## src/rtl/dram_arbiter_pkg.sv

```systemverilog
// -----------------------------------------------------------------------------
// dram_arbiter_pkg
// Shared definitions for the two-master data-RAM arbiter:
//   - arb_state_e     : arbitration FSM states (idle / owned by m0 / owned by m1)
//   - DATA_W          : data-path width of masters and RAM
//   - M0_IDX / M1_IDX : master index constants used for vector bit selects
//   - is_word_aligned : true when a byte address selects a whole 32-bit word
//   - own_state       : maps a master index to its ownership state
// -----------------------------------------------------------------------------
package dram_arbiter_pkg;

    localparam int DATA_W = 32;

    // Master 0 is the CPU, master 1 the debug loader.
    localparam logic M0_IDX = 1'b0;
    localparam logic M1_IDX = 1'b1;

    typedef enum logic [1:0] {
        ST_IDLE = 2'b00,
        ST_OWN0 = 2'b01,
        ST_OWN1 = 2'b10
    } arb_state_e;

    // A byte address is usable by the RAM only when it points at a word boundary.
    function automatic logic is_word_aligned(input logic [1:0] byte_lsb);
        return (byte_lsb == 2'b00);
    endfunction

    function automatic arb_state_e own_state(input logic idx);
        return (idx == M1_IDX) ? ST_OWN1 : ST_OWN0;
    endfunction

endpackage

```

## src/rtl/dram_arbiter_arb_rr_lock.sv

```systemverilog
// -----------------------------------------------------------------------------
// arb_rr_lock
// Round-robin arbiter for two masters with optional exclusive lock.
//   clk    : clock, rising edge
//   rst    : synchronous active-high reset
//   reqs   : request vector, bit i = master i
//   locks  : lock request vector, bit i = master i
//   grant  : combinational grant vector (never set without matching request,
//            forced to zero while rst is high)
//   owner  : index of the master the data path must be steered to this cycle
//
// In idle a lone requester wins; on a tie the master that was not granted
// last wins. An accepted locked access moves the FSM into ownership, where
// only the owner can be granted. Ownership ends when the owner drops its
// lock, or is forcibly revoked after MAX_LOCK cycles; a revoked master is
// blocked from re-locking until it drops its lock line once.
// -----------------------------------------------------------------------------
module arb_rr_lock
    import dram_arbiter_pkg::*;
#(
    parameter int MAX_LOCK = 16
) (
    input  logic       clk,
    input  logic       rst,
    input  logic [1:0] reqs,
    input  logic [1:0] locks,
    output logic [1:0] grant,
    output logic       owner
);

    localparam int               CNT_W    = (MAX_LOCK > 1) ? $clog2(MAX_LOCK) : 1;
    localparam logic [CNT_W-1:0] CNT_LAST = CNT_W'(MAX_LOCK - 1);

    arb_state_e       state_r;
    arb_state_e       state_nxt_s;
    logic             last_r;
    logic             last_nxt_s;
    logic [1:0]       blocked_r;
    logic [1:0]       blocked_nxt_s;
    logic [CNT_W-1:0] cnt_r;
    logic [CNT_W-1:0] cnt_nxt_s;
    logic [1:0]       grant_s;
    logic             sel_s;
    logic             own_idx_s;

    // State register: FSM state, round-robin pointer, lock blocks and hold counter.
    always_ff @(posedge clk) begin
        if (rst) begin
            state_r   <= ST_IDLE;
            last_r    <= M1_IDX;
            blocked_r <= 2'b00;
            cnt_r     <= {CNT_W{1'b0}};
        end else begin
            state_r   <= state_nxt_s;
            last_r    <= last_nxt_s;
            blocked_r <= blocked_nxt_s;
            cnt_r     <= cnt_nxt_s;
        end
    end

    // Next-state and grant decode.
    always_comb begin
        grant_s     = 2'b00;
        sel_s       = last_r;
        own_idx_s   = M0_IDX;
        state_nxt_s = state_r;
        last_nxt_s  = last_r;
        cnt_nxt_s   = cnt_r;
        // A block lasts only until the blocked master releases its lock line.
        blocked_nxt_s = blocked_r & locks;

        case (state_r)
            ST_IDLE: begin
                if (reqs == 2'b11) begin
                    sel_s   = ~last_r;
                    grant_s = (last_r == M1_IDX) ? 2'b01 : 2'b10;
                end else if (reqs[M0_IDX]) begin
                    sel_s   = M0_IDX;
                    grant_s = 2'b01;
                end else if (reqs[M1_IDX]) begin
                    sel_s   = M1_IDX;
                    grant_s = 2'b10;
                end else begin
                    sel_s   = last_r;
                    grant_s = 2'b00;
                end

                if (grant_s != 2'b00) begin
                    last_nxt_s = sel_s;
                    if (locks[sel_s] && !blocked_r[sel_s]) begin
                        state_nxt_s = own_state(sel_s);
                        cnt_nxt_s   = {CNT_W{1'b0}};
                    end else begin
                        state_nxt_s = ST_IDLE;
                    end
                end else begin
                    last_nxt_s  = last_r;
                    state_nxt_s = ST_IDLE;
                end
            end

            ST_OWN0, ST_OWN1: begin
                own_idx_s          = (state_r == ST_OWN1) ? M1_IDX : M0_IDX;
                sel_s              = own_idx_s;
                grant_s[own_idx_s] = reqs[own_idx_s];
                cnt_nxt_s          = cnt_r + CNT_W'(1);

                if (reqs[own_idx_s]) begin
                    last_nxt_s = own_idx_s;
                end else begin
                    last_nxt_s = last_r;
                end

                if (!locks[own_idx_s]) begin
                    state_nxt_s = ST_IDLE;
                end else if (cnt_r == CNT_LAST) begin
                    // Forced release: the other master gets the next tie.
                    state_nxt_s              = ST_IDLE;
                    blocked_nxt_s[own_idx_s] = 1'b1;
                    last_nxt_s               = own_idx_s;
                end else begin
                    state_nxt_s = state_r;
                end
            end

            default: begin
                grant_s     = 2'b00;
                state_nxt_s = ST_IDLE;
            end
        endcase
    end

    // No access may be accepted while the arbiter is being reset.
    assign grant = rst ? 2'b00 : grant_s;
    assign owner = sel_s;

endmodule

```

## src/rtl/dram_arbiter.sv

```systemverilog
// -----------------------------------------------------------------------------
// dram_arbiter
// Shares one single-port data RAM between the CPU (m0) and the debug loader
// (m1).
//   Parameters : MEM_AW   word-address width of the RAM
//                MAX_LOCK longest run of cycles one master may hold a lock
//   Clock/reset: clk_i, rst_i (synchronous, active high)
//   Masters    : mX_req_i/we_i/lock_i/addr_i/wdata_i in;
//                mX_gnt_o (combinational), mX_rvalid_o/rdata_o/err_o out
//   RAM side   : mem_addr_o/mem_we_o/mem_wdata_o out, mem_rdata_i in
//                (read data arrives the cycle after the address)
//
// Arbitration lives in arb_rr_lock. This level steers the accepted master's
// address/data to the RAM and routes the one-cycle-late response back. Read
// data is passed straight through from the RAM in the response cycle so that
// back-to-back reads stream one per cycle. Misaligned accesses never reach
// the RAM as writes and are answered with an error pulse (reads also get a
// zero-data rvalid).
// -----------------------------------------------------------------------------
module dram_arbiter
    import dram_arbiter_pkg::*;
#(
    parameter int MEM_AW   = 14,
    parameter int MAX_LOCK = 16
) (
    input  logic              clk_i,
    input  logic              rst_i,

    input  logic              m0_req_i,
    input  logic              m0_we_i,
    input  logic              m0_lock_i,
    input  logic [31:0]       m0_addr_i,
    input  logic [DATA_W-1:0] m0_wdata_i,
    output logic              m0_gnt_o,
    output logic              m0_rvalid_o,
    output logic [DATA_W-1:0] m0_rdata_o,
    output logic              m0_err_o,

    input  logic              m1_req_i,
    input  logic              m1_we_i,
    input  logic              m1_lock_i,
    input  logic [31:0]       m1_addr_i,
    input  logic [DATA_W-1:0] m1_wdata_i,
    output logic              m1_gnt_o,
    output logic              m1_rvalid_o,
    output logic [DATA_W-1:0] m1_rdata_o,
    output logic              m1_err_o,

    output logic [MEM_AW-1:0] mem_addr_o,
    output logic              mem_we_o,
    output logic [DATA_W-1:0] mem_wdata_o,
    input  logic [DATA_W-1:0] mem_rdata_i
);

    logic [1:0]        gnt_s;
    logic              sel_s;
    logic              accept_s;
    logic              sel_we_s;
    logic [31:0]       sel_addr_s;
    logic [DATA_W-1:0] sel_wdata_s;
    logic              aligned_s;

    logic [MEM_AW-1:0] addr_hold_r;
    logic [DATA_W-1:0] wdata_hold_r;
    logic [1:0]        rvalid_r;
    logic [1:0]        err_r;
    logic [1:0]        rvalid_s;
    logic [1:0]        err_s;

    // Byte-address bits above the RAM window are intentionally ignored.
    logic              unused_addr_s;

    arb_rr_lock #(
        .MAX_LOCK (MAX_LOCK)
    ) u_arb (
        .clk   (clk_i),
        .rst   (rst_i),
        .reqs  ({m1_req_i, m0_req_i}),
        .locks ({m1_lock_i, m0_lock_i}),
        .grant (gnt_s),
        .owner (sel_s)
    );

    assign m0_gnt_o = gnt_s[M0_IDX];
    assign m1_gnt_o = gnt_s[M1_IDX];
    assign accept_s = |gnt_s;

    // Request mux: steer the selected master onto the shared path.
    always_comb begin
        if (sel_s == M1_IDX) begin
            sel_we_s    = m1_we_i;
            sel_addr_s  = m1_addr_i;
            sel_wdata_s = m1_wdata_i;
        end else begin
            sel_we_s    = m0_we_i;
            sel_addr_s  = m0_addr_i;
            sel_wdata_s = m0_wdata_i;
        end
    end

    assign aligned_s     = is_word_aligned(sel_addr_s[1:0]);
    assign unused_addr_s = ^{sel_addr_s[31:MEM_AW+2]};

    // RAM strobes appear in the accept cycle; address/data hold when idle.
    assign mem_we_o    = accept_s & sel_we_s & aligned_s;
    assign mem_addr_o  = accept_s ? sel_addr_s[MEM_AW+1:2] : addr_hold_r;
    assign mem_wdata_o = accept_s ? sel_wdata_s : wdata_hold_r;

    // Response pipeline and held RAM address/data.
    always_ff @(posedge clk_i) begin
        if (rst_i) begin
            addr_hold_r  <= {MEM_AW{1'b0}};
            wdata_hold_r <= {DATA_W{1'b0}};
            rvalid_r     <= 2'b00;
            err_r        <= 2'b00;
        end else begin
            if (accept_s) begin
                addr_hold_r  <= sel_addr_s[MEM_AW+1:2];
                wdata_hold_r <= sel_wdata_s;
            end else begin
                addr_hold_r  <= addr_hold_r;
                wdata_hold_r <= wdata_hold_r;
            end
            rvalid_r <= {accept_s & (sel_s == M1_IDX) & ~sel_we_s,
                         accept_s & (sel_s == M0_IDX) & ~sel_we_s};
            err_r    <= {accept_s & (sel_s == M1_IDX) & ~aligned_s,
                         accept_s & (sel_s == M0_IDX) & ~aligned_s};
        end
    end

    // A response whose cycle coincides with reset is dropped.
    assign rvalid_s = rvalid_r & {2{~rst_i}};
    assign err_s    = err_r & {2{~rst_i}};

    assign m0_rvalid_o = rvalid_s[M0_IDX];
    assign m1_rvalid_o = rvalid_s[M1_IDX];
    assign m0_err_o    = err_s[M0_IDX];
    assign m1_err_o    = err_s[M1_IDX];

    // Misaligned reads return zero instead of whatever the RAM drives.
    assign m0_rdata_o = (rvalid_s[M0_IDX] && !err_r[M0_IDX]) ? mem_rdata_i : {DATA_W{1'b0}};
    assign m1_rdata_o = (rvalid_s[M1_IDX] && !err_r[M1_IDX]) ? mem_rdata_i : {DATA_W{1'b0}};

endmodule

```

## config.mk

```make
export PLATFORM = ihp-sg13g2
export DESIGN_NAME = dram_arbiter
export DESIGN_NICKNAME = d
export VERILOG_FILES = /design/src/rtl/dram_arbiter_pkg.sv /design/src/rtl/dram_arbiter_arb_rr_lock.sv /design/src/rtl/dram_arbiter.sv
export SDC_FILE = /design/constraint.sdc
export NUM_CORES = 1
export LEC_CHECK = 0
export BUFFER_PORTS_ARGS = -buffer_cell sg13g2_buf_2
export CAP_MARGIN = 0
export CORE_MARGIN = 20
export CORE_UTILIZATION = 43
export CTS_CLUSTER_DIAMETER = 50
export DETAILED_ROUTE_END_ITERATION = 6
export PLACE_DENSITY = 0.86
export SLEW_MARGIN = 0
export SYNTH_ARGS = -nofsm -noshare
export SYNTH_HDL_FRONTEND = slang
export SYNTH_SLANG_ARGS = --single-unit
```

## constraint.sdc

```tcl
create_clock -name clk_i -period 1.01 [get_ports clk_i]
set_input_delay 0.101 -clock clk_i [delete_from_list [all_inputs] [get_ports clk_i]]
set_output_delay 0.101 -clock clk_i [all_outputs]
set_load 0.01 [all_outputs]
```

==> impl_metrics.json, run 1 <==
{
  "seqPwrFrac_pct": 42.1,
  "setup.worst_path.end_class": "output pin",
  "ys_seq_area_share_pct": 35.1,
  "grt_usage_pct": 13.0,
  "p_int_uw": 5980,
  "fillers": 587,
  "relSlewSlack_pct": 90.0,
  "num_rows": 35,
  "slowest_delay_ns": 0.23,
  "dieArea_mm2": 0.0318,
  "final_common_cell": "buf_2",
  "ant_nets": 0,
  "grt_pass1_vias": 5917,
  "timing_worst_setup_path_type": "flop to output pin",
  "required_ns": 0.91,
  "status": "finished, violations left",
  "peakVddDrop_mv": 10.3,
  "p_per_area_mw_per_mm2": 530,
  "htreeDepth": 4,
  "dr_total_vias": 6966,
  "synth_top_area_share_pct": 35.1,
  "grt_max_degree": 17,
  "ios": 285,
  "yosys-top-cells-area": "dfrbpq_1 35%, nor4_2 18%, nor4_1 9.6%",
  "violations": "max-fanout violations, negative setup slack",
  "cts_sinks": 59,
  "grt_remaining_overflow": 0,
  "drc": 0,
  "final_cell_mix": "295 x buf_2, 128 x buf_1, 118 x nor4_2",
  "synth_area_per_cell_um2": 16.0,
  "grt_pass1_wl_um": 45800,
  "instances_no_fill": 1057,
  "yosysUniqueCellTypes": 30,
  "drt-pass1-iter-count": 5,
  "yosysTopAreaCell": "dfrbpq_1",
  "dr.first_iter.drc_count": 834,
  "maxSlewViolCount": 0,
  "setup_viol": 169,
  "top_layer": "Metal5",
  "min_period_ns": 1.64,
  "worstSkewPairLatency_ns": 0.33,
  "synth_seq_cells": 59,
  "cts_tree": "done",
  "dpl.hpwl_um": 22500,
  "drv_cap": 0,
  "dr_wl_metal4_um": 5390,
  "slowest_stage": "nor4_2",
  "timing.fmax_ghz": 0.610,
  "wl_per_cell_um": 36.9,
  "via_per_inst": 6.59,
  "multi_input_area_mm2": 0.00531,
  "worst_slew_pin_slew_ns": 0.251,
  "fin_ws_ns": -0.629,
  "leakagePower_uw": 0.359,
  "rsz0062_at_grt": "yes",
  "cts-root-buf": "buf_4",
  "hold_viol": 0,
  "area_growth_pct": 87.3,
  "initial_core_util_pct": 45.1,
  "fanout_violations": 1,
  "utilization_pct": 84.4,
  "period_share_pct": 162,
  "fin_nets": 1222,
  "path_clk_slew_ns": 0.03,
  "fin_skew_ns": 0.00550,
  "critPathBufInv": 5,
  "cts_buffer_depth": 2,
  "place.gp.congestion": 0.610,
  "worstPathMaxFanout": 6,
  "ff_latch_area_mm2": 0.00289,
  "well_tap_count": 0,
  "diodes": 0,
  "dr_wl_metal3_um": 14800,
  "drive_above_1_share_pct": 55.6,
  "syn-cell-area_mm2": 0.00824,
  "yosys_warnings": 1,
  "die_w_um": 178,
  "cp-start-kind": "flop",
  "cpLargestDelayFamily": "buffers and inverters",
  "p_comb_share_pct": 33.5,
  "wl_metal2_um": 18800,
  "core-area_mm2": 0.0183,
  "crit_chain": "nand2b_2 -> a21o_2 -> buf_8 -> buf_16 -> buf_16 -> buf_2 -> nor4_2 -> nor3_2 -> buf_2",
  "cts_inserted_buffers": 17,
  "synth_cells": 514,
  "p_switching_uw": 2200,
  "tns_ns": -50.74,
  "hp-class": "input pin to flop",
  "routed_wl_um": 39000,
  "hold_slack_ns": 0.0263,
  "critPathArrivalTime_ns": 1.54,
  "swShare_pct": 26.9,
  "grt_antenna_before_repair": 0,
  "io_buffers": 252,
  "pwr-share-clk_pct": 24.4,
  "place_inst": 933,
  "p_total_uw": 8180,
  "die_y_um": 178
}
## registers in the layout, summed over array words and instances (netlist names)
name,flops
rvalid_r,2
wdata_hold_r,32
u_arb.last_r,1
addr_hold_r,14
u_arb.cnt_r,4
u_arb.blocked_r,2
err_r,2
u_arb.state_r,2
## per-layer routing
layer / up-vias / track usage [%]
Metal1: 2970 / -
Metal2: 3325 / 34.2
Metal3: 657 / 18.2
Metal4: 14 / 1.46
Metal5: - / 0
## worst register-to-register path: stages, from the launching register on
cell,delay [ns]
dfrbpq_2,0.19
buf_1,0.08
or2_1,0.13
a21oi_2,0.15
buf_8,0.15
buf_2,0.09
nor4_2,0.04
buf_2,0.07
buf_1,0.07
buf_1,0.07
buf_1,0.07
buf_1,0.07
nor4_1,0.14
## final timing paths
path / startpoint / to / slack [ns] / cells past startpoint
hold / removal: m1_addr_i[1] / err_r[0]$_SDFF_PP0_ / 0.03 / 3
setup reg to reg: u_arb.state_r[1]$_SDFFE_PP0P_ / wdata_hold_r[1]$_SDFF_PP0_ / -0.47 / 12
hold reg to reg: u_arb.blocked_r[0]$_SDFF_PP0_ / u_arb.blocked_r[0]$_SDFF_PP0_ / 0.31 / 2
setup / recovery: u_arb.state_r[0]$_SDFFE_PP0P_ / mem_wdata_o[21] / -0.63 / 9
## per-stage QoR
| stage | setup slack, ns | area (um2) |
|---|---|---|
| 3_3_place_gp | -0.133 | 12100 |
| 6_report | -0.629 | 15400 |
| 3_5_place_dp | -0.198 | 12100 |
| 2_1_floorplan | -0.0416 | 8660 |
| 4_1_cts | -0.480 | 14200 |
| 5_1_grt | -0.692 | 15400 |
## Yosys cell counts (all sizes together)
library cell and instances:
nor2 50, a22oi 2, buf 59, nor4 142, or3 2, dfrbpq 59
nand4 1, and2 64, tiehi 1, a21o 3, nor2b 11, o21ai 7
xnor2 1, inv 13, or2 4, nand2 6, nand2b 5, a21oi 17
nand3 3, nor3 59, and4 2, xor2 1, a221oi 2
## power groups by stage
stage	sequential [uW]	clock, uW	combinational (uW)
3_5_place_dp	3450	0	1860
2_1_floorplan	3440	0	931
6_report	3440	2000	2740
3_3_place_gp	3450	0	1810
5_1_grt	3450	2080	2870
4_1_cts	3430	1920	2220
## layout make-up
class | instances | area share (%)
clock buffer | 17 | 2.54
clock inverter | 5 | 0.176
inverter | 13 | 0.482
multi-input combinational | 382 | 34.4
sequential | 59 | 18.8
tie | 59 | 2.77
timing repair buffer | 522 | 40.9
## what timing repair did
item | 4_1_cts | 5_1_grt
setup endpoints to repair | 169 | 170
pin swaps | 104 | 97
setup buffers | 70 | 77
resized for setup | 144 | 118
hold buffers | 2 | 0
hold endpoints to repair | 4 | 0
## cells by family after synthesis
family / synth area share (%)
compound gates: 3.98
xor+xnor: 0.352
buf+inv: 10.6
flops: 35.1
other cells: 0.0881
simple gates: 49.9
(Power assumes the default switching activity.)
==> inputs of run 2 (changes only) <==
--- a/config.mk
+++ b/config.mk
@@ -8,11 +8,12 @@
 export BUFFER_PORTS_ARGS = -buffer_cell sg13g2_buf_2
 export CAP_MARGIN = 0
 export CORE_MARGIN = 20
-export CORE_UTILIZATION = 43
+export CORE_UTILIZATION = 41
 export CTS_CLUSTER_DIAMETER = 50
 export DETAILED_ROUTE_END_ITERATION = 6
 export PLACE_DENSITY = 0.86
 export SLEW_MARGIN = 0
 export SYNTH_ARGS = -nofsm -noshare
 export SYNTH_HDL_FRONTEND = slang
+export SYNTH_HIERARCHICAL = 1
 export SYNTH_SLANG_ARGS = --single-unit
==> run 2 against run 1 <==
  * The run still ends with max-fanout violations, negative setup slack unresolved
  * Synthesized cell count is 8.9% lower
  * Synthesized area fell by 15%
  * Worst setup slack worse by 0.033 ns
  * Register-to-register slack barely moved
  * Maximum frequency shrank 2.0%
  * Final cell count shrank 13%
  * Via count shrank 30%
  * Sequential power grew 2%
  * Hold slack got worse by 0.011 ns
  * Largest cell class unchanged
  * Largest power group unchanged
  * Highest routed layer is now Metal4
==> impl_metrics.json, run 2 <==
{
  "routed_wl_um": 25900,
  "yosys_warnings": 4,
  "worstSkewPairLatency_ns": 0.33,
  "grt_pass1_vias": 4581,
  "num_rows": 33,
  "dpl.hpwl_um": 18400,
  "wl_per_cell_um": 28.2,
  "worst_slew_pin_slew_ns": 0.254,
  "grt_pass1_wl_um": 33300,
  "synth_common_cells": "146 x nor2_1, 66 x and2_1, 59 x dfrbpq_1",
  "path_clk_slew_ns": 0.03,
  "yosysUniqueCellTypes": 30,
  "crit_chain": "nor2b_2 -> nor3_2 -> o21ai_1 -> buf_2 -> buf_8 -> buf_16 -> buf_2 -> mux2_1 -> nor2_2 -> nor2_2 -> buf_2",
  "min_period_ns": 1.67,
  "area_growth_pct": 84.2,
  "reg2reg_to": "wdata_hold_r[28]$_SDFF_PP0_",
  "pre_cts_slack_ns": -0.403,
  "hold_slack_ns": 0.0150,
  "ant_nets": 0,
  "final_cell_mix": "273 x buf_2, 131 x nor2_2, 66 x and2_1, 66 x buf_1, 59 x tiehi",
  "grt_max_degree": 17,
  "p_total_uw": 8100,
  "violations": "max-fanout violations, negative setup slack",
  "die_w_um": 170,
  "fin_skew_ns": 0.00469,
  "via_per_inst": 5.35,
  "maxSlewViolCount": 0,
  "cts_tree": "done",
  "cts-root-buf": "buf_4",
  "dr.first_iter.drc_count": 308,
  "r2r_slack_ns": -0.46,
  "p_per_area_mw_per_mm2": 630,
  "slowest_delay_ns": 0.21,
  "peakVddDrop_mv": 12.9,
  "fin_ws_ns": -0.662,
  "synth_most_common_cell": "nor2_1",
  "grt_usage_pct": 10.3,
  "rsz0062_at_grt": "yes",
  "yosys-top-cells-area": "dfrbpq_1 41%, nor2_1 15%, mux2_1 12%",
  "ios": 285,
  "cpMostUsedCell": "buf_2",
  "die_y_um": 170,
  "critPathArrivalTime_ns": 1.57,
  "ff_latch_area_mm2": 0.00290,
  "place.gp.congestion": 0.574,
  "dr_wl_metal3_um": 9860,
  "cts_buffer_depth": 2,
  "cp-start-kind": "flop",
  "ys.flop_type": "dfrbpq_1",
  "multi_input_area_mm2": 0.00441,
  "cpLargestDelayFamily": "buffers and inverters",
  "fin_nets": 1072,
  "dieArea_mm2": 0.0291,
  "status": "finished, violations left",
  "synth_area_per_cell_um2": 14.9,
  "hp-class": "input pin to flop",
  "regMostFlops": "wdata_hold_r",
  "fanout_violations": 1,
  "htreeDepth": 4,
  "whs_path_depth": 3,
  "cts_inserted_buffers": 17,
  "tns_ns": -54.22,
  "setup.worst_path.end_class": "output pin",
  "top_layer": "Metal4",
  "dr_wl_metal4_um": 1010,
  "well_tap_count": 0,
  "leakagePower_uw": 0.363,
  "largest_register_ffs": 32,
  "hold_viol": 0,
  "reg2regPathDepth": 13,
  "fillers": 597,
  "drv_cap": 0,
  "io_buffers": 252,
  "top_regs": "wdata_hold_r (32), addr_hold_r (14), u_arb/cnt_r (4)",
  "rr_startpoint": "u_arb/last_r$_SDFFE_PP1P_",
  "drive_above_1_share_pct": 58.0,
  "timing.fmax_ghz": 0.598,
  "diodes": 0,
  "startpoint": "u_arb/last_r$_SDFFE_PP1P_",
  "critPathBufInv": 5,
  "initial_core_util_pct": 43.0,
  "synth_cells": 468,
  "whs_endpoint": "err_r[1]$_SDFF_PP0_",
  "required_ns": 0.91,
  "worstPathMaxFanout": 5,
  "hold_path.startpoint": "m1_addr_i[1]",
  "wl_metal2_um": 15000,
  "core-area_mm2": 0.0162,
  "yosysTopAreaCell": "dfrbpq_1",
  "timing_worst_setup_path_type": "flop to output pin",
  "period_share_pct": 166,
  "slowest_stage": "dfrbpq_2",
  "syn-cell-area_mm2": 0.00698,
  "final_common_cell": "buf_2",
  "grt_antenna_before_repair": 0,
  "grt_remaining_overflow": 0,
  "setup_viol": 169,
  "synth_seq_cells": 59,
  "synth_top_area_share_pct": 41.4,
  "cts_sinks": 59,
  "drt-pass1-iter-count": 7,
  "dr_total_vias": 4904,
  "drc": 0,
  "relSlewSlack_pct": 89.9,
  "ys_seq_area_share_pct": 41.4,
  "utilization_pct": 79.2
}
==> run 2: cell types whose count changed after synthesis, sizes merged, moves of 3 or more <==
cell | previous run | this run
o21ai | 7 | 4
nor3 | 59 | 52
inv | 13 | 6
nor2 | 50 | 147
nor4 | 142 | 10
mux2 | 0 | 46
a21oi | 17 | 8
buf | 59 | 30
==> run 2: how the worst max path moves through the flow <==
stage / endpoint / slack, ns / cells after the start
4_1_cts: mem_wdata_o[17] / -0.65 / 10
2_1_floorplan: addr_hold_r[0]$_SDFF_PP0_ / -0.1 / 8
3_3_place_gp: mem_addr_o[4] / -0.30 / 10
5_1_grt: mem_wdata_o[11] / -0.73 / 11
3_5_place_dp: mem_addr_o[4] / -0.40 / 10
6_report: mem_wdata_o[11] / -0.66 / 11
==> run 2: layer usage <==
layer	GRT usage [%]	vias to the layer above
Metal1	-	2420
Metal2	28.0	2303
Metal3	14.5	181
Metal5	0	-
Metal4	0.317	0
==> run 2: what timing repair did <==
item                                    4_1_cts  5_1_grt
cloned                                        0        0
endpoints found under the setup margin      167      170
setup buffers                                23       42
endpoints found under the hold margin         6        0
resized for setup                            92      127
hold buffers                                  5        0
pin swaps                                    36       97
==> run 2: worst register-to-register path, delay by kind of cell (launching register included) <==
kind,cells,stage delay [ns]
buffers and inverters,7,0.55
DFF,1,0.20
and+or+nand+nor,6,0.56
==> run 2: power by group <==
part | internal (uW) | total (uW) | switching, uW
combinational | 1380 | 2540 | 1160
sequential | 3430 | 3500 | 67.2
clock | 1320 | 2060 | 746
total | 6130 | 8100 | 1970
==> run 2: layout make-up <==
type / instances / area share (%)
timing repair buffer: 390 / 35.8
multi-input combinational: 371 / 34.3
sequential: 59 / 22.5
clock buffer: 27 / 3.62
tie: 59 / 3.33
inverter: 6 / 0.254
clock inverter: 5 / 0.212
==> run 2: cells by family (layout without fill, tap and decap cells) <==
kind of cell	after synthesis	in the layout	synth area share [%]
flops	59	59	41.4
simple gates	309	309	37.2
compound gates	14	14	1.95
xor+xnor	2	2	0.416
mux	46	46	12.0
other cells	2	59	0.208
buf+inv	36	428	6.87
==> run 2: per-stage QoR <==
step	area, um2	instances
2_1_floorplan	7750	525
3_3_place_gp	10300	822
3_5_place_dp	10300	822
4_1_cts	11700	881
5_1_grt	12800	917
6_report	12800	917
==> inputs of run 3 (changes only) <==
--- a/config.mk
+++ b/config.mk
@@ -8,10 +8,10 @@
 export BUFFER_PORTS_ARGS = -buffer_cell sg13g2_buf_2
 export CAP_MARGIN = 0
 export CORE_MARGIN = 20
-export CORE_UTILIZATION = 41
+export CORE_UTILIZATION = 45
 export CTS_CLUSTER_DIAMETER = 50
 export DETAILED_ROUTE_END_ITERATION = 6
-export PLACE_DENSITY = 0.86
+export PLACE_DENSITY = 0.9
 export SLEW_MARGIN = 0
 export SYNTH_ARGS = -nofsm -noshare
 export SYNTH_HDL_FRONTEND = slang
==> constraint.sdc (replaced) <==
create_clock -name clk_i -period 1.68 [get_ports clk_i]
set_input_delay 0.168 -clock clk_i [delete_from_list [all_inputs] [get_ports clk_i]]
set_output_delay 0.168 -clock clk_i [all_outputs]
set_load 0.01 [all_outputs]
==> run 3 against run 2 <==
  * The flow still finishes with violations (max-fanout violations, negative setup slack)
  * Hold slack better by 0.030 ns
  * Sequential cell count stayed put
  * Non-clock buffer count is 15 lower
  * First-iteration DRC count is 1.3% higher
  * Final cell count is 2.7% lower
  * Wire length is 9.1% lower
  * Critical endpoint is now mem_wdata_o[23]
==> impl_metrics.json, run 3 (synthesized netlist as in run 2, its figures left out) <==
{
  "drv_cap": 0,
  "period_share_pct": 104,
  "relSlewSlack_pct": 89.9,
  "worst_slew_pin_slew_ns": 0.252,
  "hp-class": "input pin to flop",
  "dr_wl_metal3_um": 8250,
  "dpl.hpwl_um": 17600,
  "core-area_mm2": 0.0150,
  "dr_total_vias": 4674,
  "grt_remaining_overflow": 0,
  "grt_antenna_before_repair": 0,
  "cts-root-buf": "buf_4",
  "setup_viol": 32,
  "largest_register_ffs": 32,
  "grt_max_degree": 17,
  "place_area_mm2": 0.00973,
  "tns_ns": -0.678,
  "htreeDepth": 4,
  "timing_worst_setup_path_type": "flop to output pin",
  "fin_ws_ns": -0.0626,
  "drt-pass1-iter-count": 4,
  "wl_metal2_um": 14100,
  "rsz0062_at_grt": "yes",
  "hold_viol": 0,
  "pre_cts_slack_ns": -0.0755,
  "cts_inserted_buffers": 17,
  "num_rows": 32,
  "cp-start-kind": "flop",
  "hold_slack_ns": 0.0453,
  "die_w_um": 165,
  "cts_tree": "done",
  "setup.worst_path.end_class": "output pin",
  "timing.fmax_ghz": 0.574,
  "drive_above_1_share_pct": 43.4,
  "cts_buffer_depth": 2,
  "finalInstanceArea_mm2": 0.0114,
  "area_growth_pct": 63.0,
  "regMostFlops": "wdata_hold_r",
  "initial_core_util_pct": 46.4,
  "ant_nets": 0,
  "diodes": 0,
  "worstSkewPairLatency_ns": 0.32,
  "status": "finished, violations left",
  "p_per_area_mw_per_mm2": 396,
  "worstPathMaxFanout": 8,
  "fin_nets": 1057,
  "path_clk_slew_ns": 0.03,
  "grt_pass1_wl_um": 30600,
  "wl_per_cell_um": 26.4,
  "fanout_violations": 1,
  "place.gp.congestion": 0.552,
  "routed_wl_um": 23500,
  "die_y_um": 165,
  "via_per_inst": 5.24,
  "io_buffers": 252,
  "cts_sinks": 59,
  "maxSlewViolCount": 0,
  "dieArea_mm2": 0.0271,
  "fin_skew_ns": 0.00354,
  "grt_usage_pct": 10.1,
  "ios": 285,
  "min_period_ns": 1.74,
  "top_regs": "wdata_hold_r (32), addr_hold_r (14), u_arb/cnt_r (4)",
  "final_common_cell": "buf_2",
  "violations": "max-fanout violations, negative setup slack",
  "final_cell_mix": "264 x buf_2, 85 x buf_1, 81 x nor2_1",
  "dr_wl_metal4_um": 1140,
  "required_ns": 1.51,
  "critPathArrivalTime_ns": 1.57,
  "drc": 0,
  "peakVddDrop_mv": 4.37,
  "well_tap_count": 0,
  "dr.first_iter.drc_count": 312,
  "grt_pass1_vias": 4285,
  "leakagePower_uw": 0.329
}
## run 3: final cells by class
| cell class | count | area, um2 |
|---|---|---|
| inverters | 6 | 32.7 |
| clock buffers | 17 | 392 |
| clock inverters | 5 | 27.2 |
| repair buffers | 375 | 3720 |
| tie cells | 59 | 428 |
| fillers | 649 | 3670 |
| flip-flops and latches | 59 | 2890 |
| multi-input cells | 371 | 3880 |
## run 3: power breakdown
part	internal, uW	switching [uW]	total (uW)
sequential	2060	31.5	2090
combinational	674	593	1270
clock	724	420	1140
## run 3: routing by layer
layer   global-route usage, %  up-vias  share of wire (%)
Metal1                      -     2375                  -
Metal2                   29.0     2115                 60
Metal3                   13.4      184                 35
Metal4                 0.0680        0                4.8
Metal5                      0        -                  0
## run 3: through the flow
step	utilization, %	power (uW)	instances
after floorplan	-	2660	525
after global placement	64.7	3020	800
after detailed placement	64.7	3060	800
after CTS	70.6	4310	840
after global routing	75.6	4680	892
final	75.6	4510	892
## run 3: path summary, 6_finish.rpt
kind	from	end	slack (ns)	cells after the start
worst min-delay path	rst_i	u_arb/state_r[1]$_SDFFE_PP0P_	0.05	2
worst min register to register	wdata_hold_r[27]$_SDFF_PP0_	wdata_hold_r[27]$_SDFF_PP0_	0.33	2
worst max register to register	u_arb/last_r$_SDFFE_PP1P_	wdata_hold_r[16]$_SDFF_PP0_	-0.05	17
worst max-delay path	u_arb/last_r$_SDFFE_PP1P_	mem_wdata_o[23]	-0.06	10
## run 3: worst max-delay path, cell delays in order, from the launching register on
cell	delay [ns]
dfrbpq_2	0.21
nor2b_2	0.14
nor3_2	0.04
o21ai_1	0.12
buf_2	0.15
buf_8	0.10
buf_2	0.08
mux2_1	0.16
nor2_2	0.08
nor2_1	0.06
buf_2	0.09
## run 3: what timing repair did
item / in CTS / in global routing
pin swaps: 5 / 53
hold endpoints to repair: 2 / 0
resized for setup: 61 / 66
hold buffers: 2 / 0
endpoints found under the setup margin: 47 / 47
setup buffers: 16 / 52
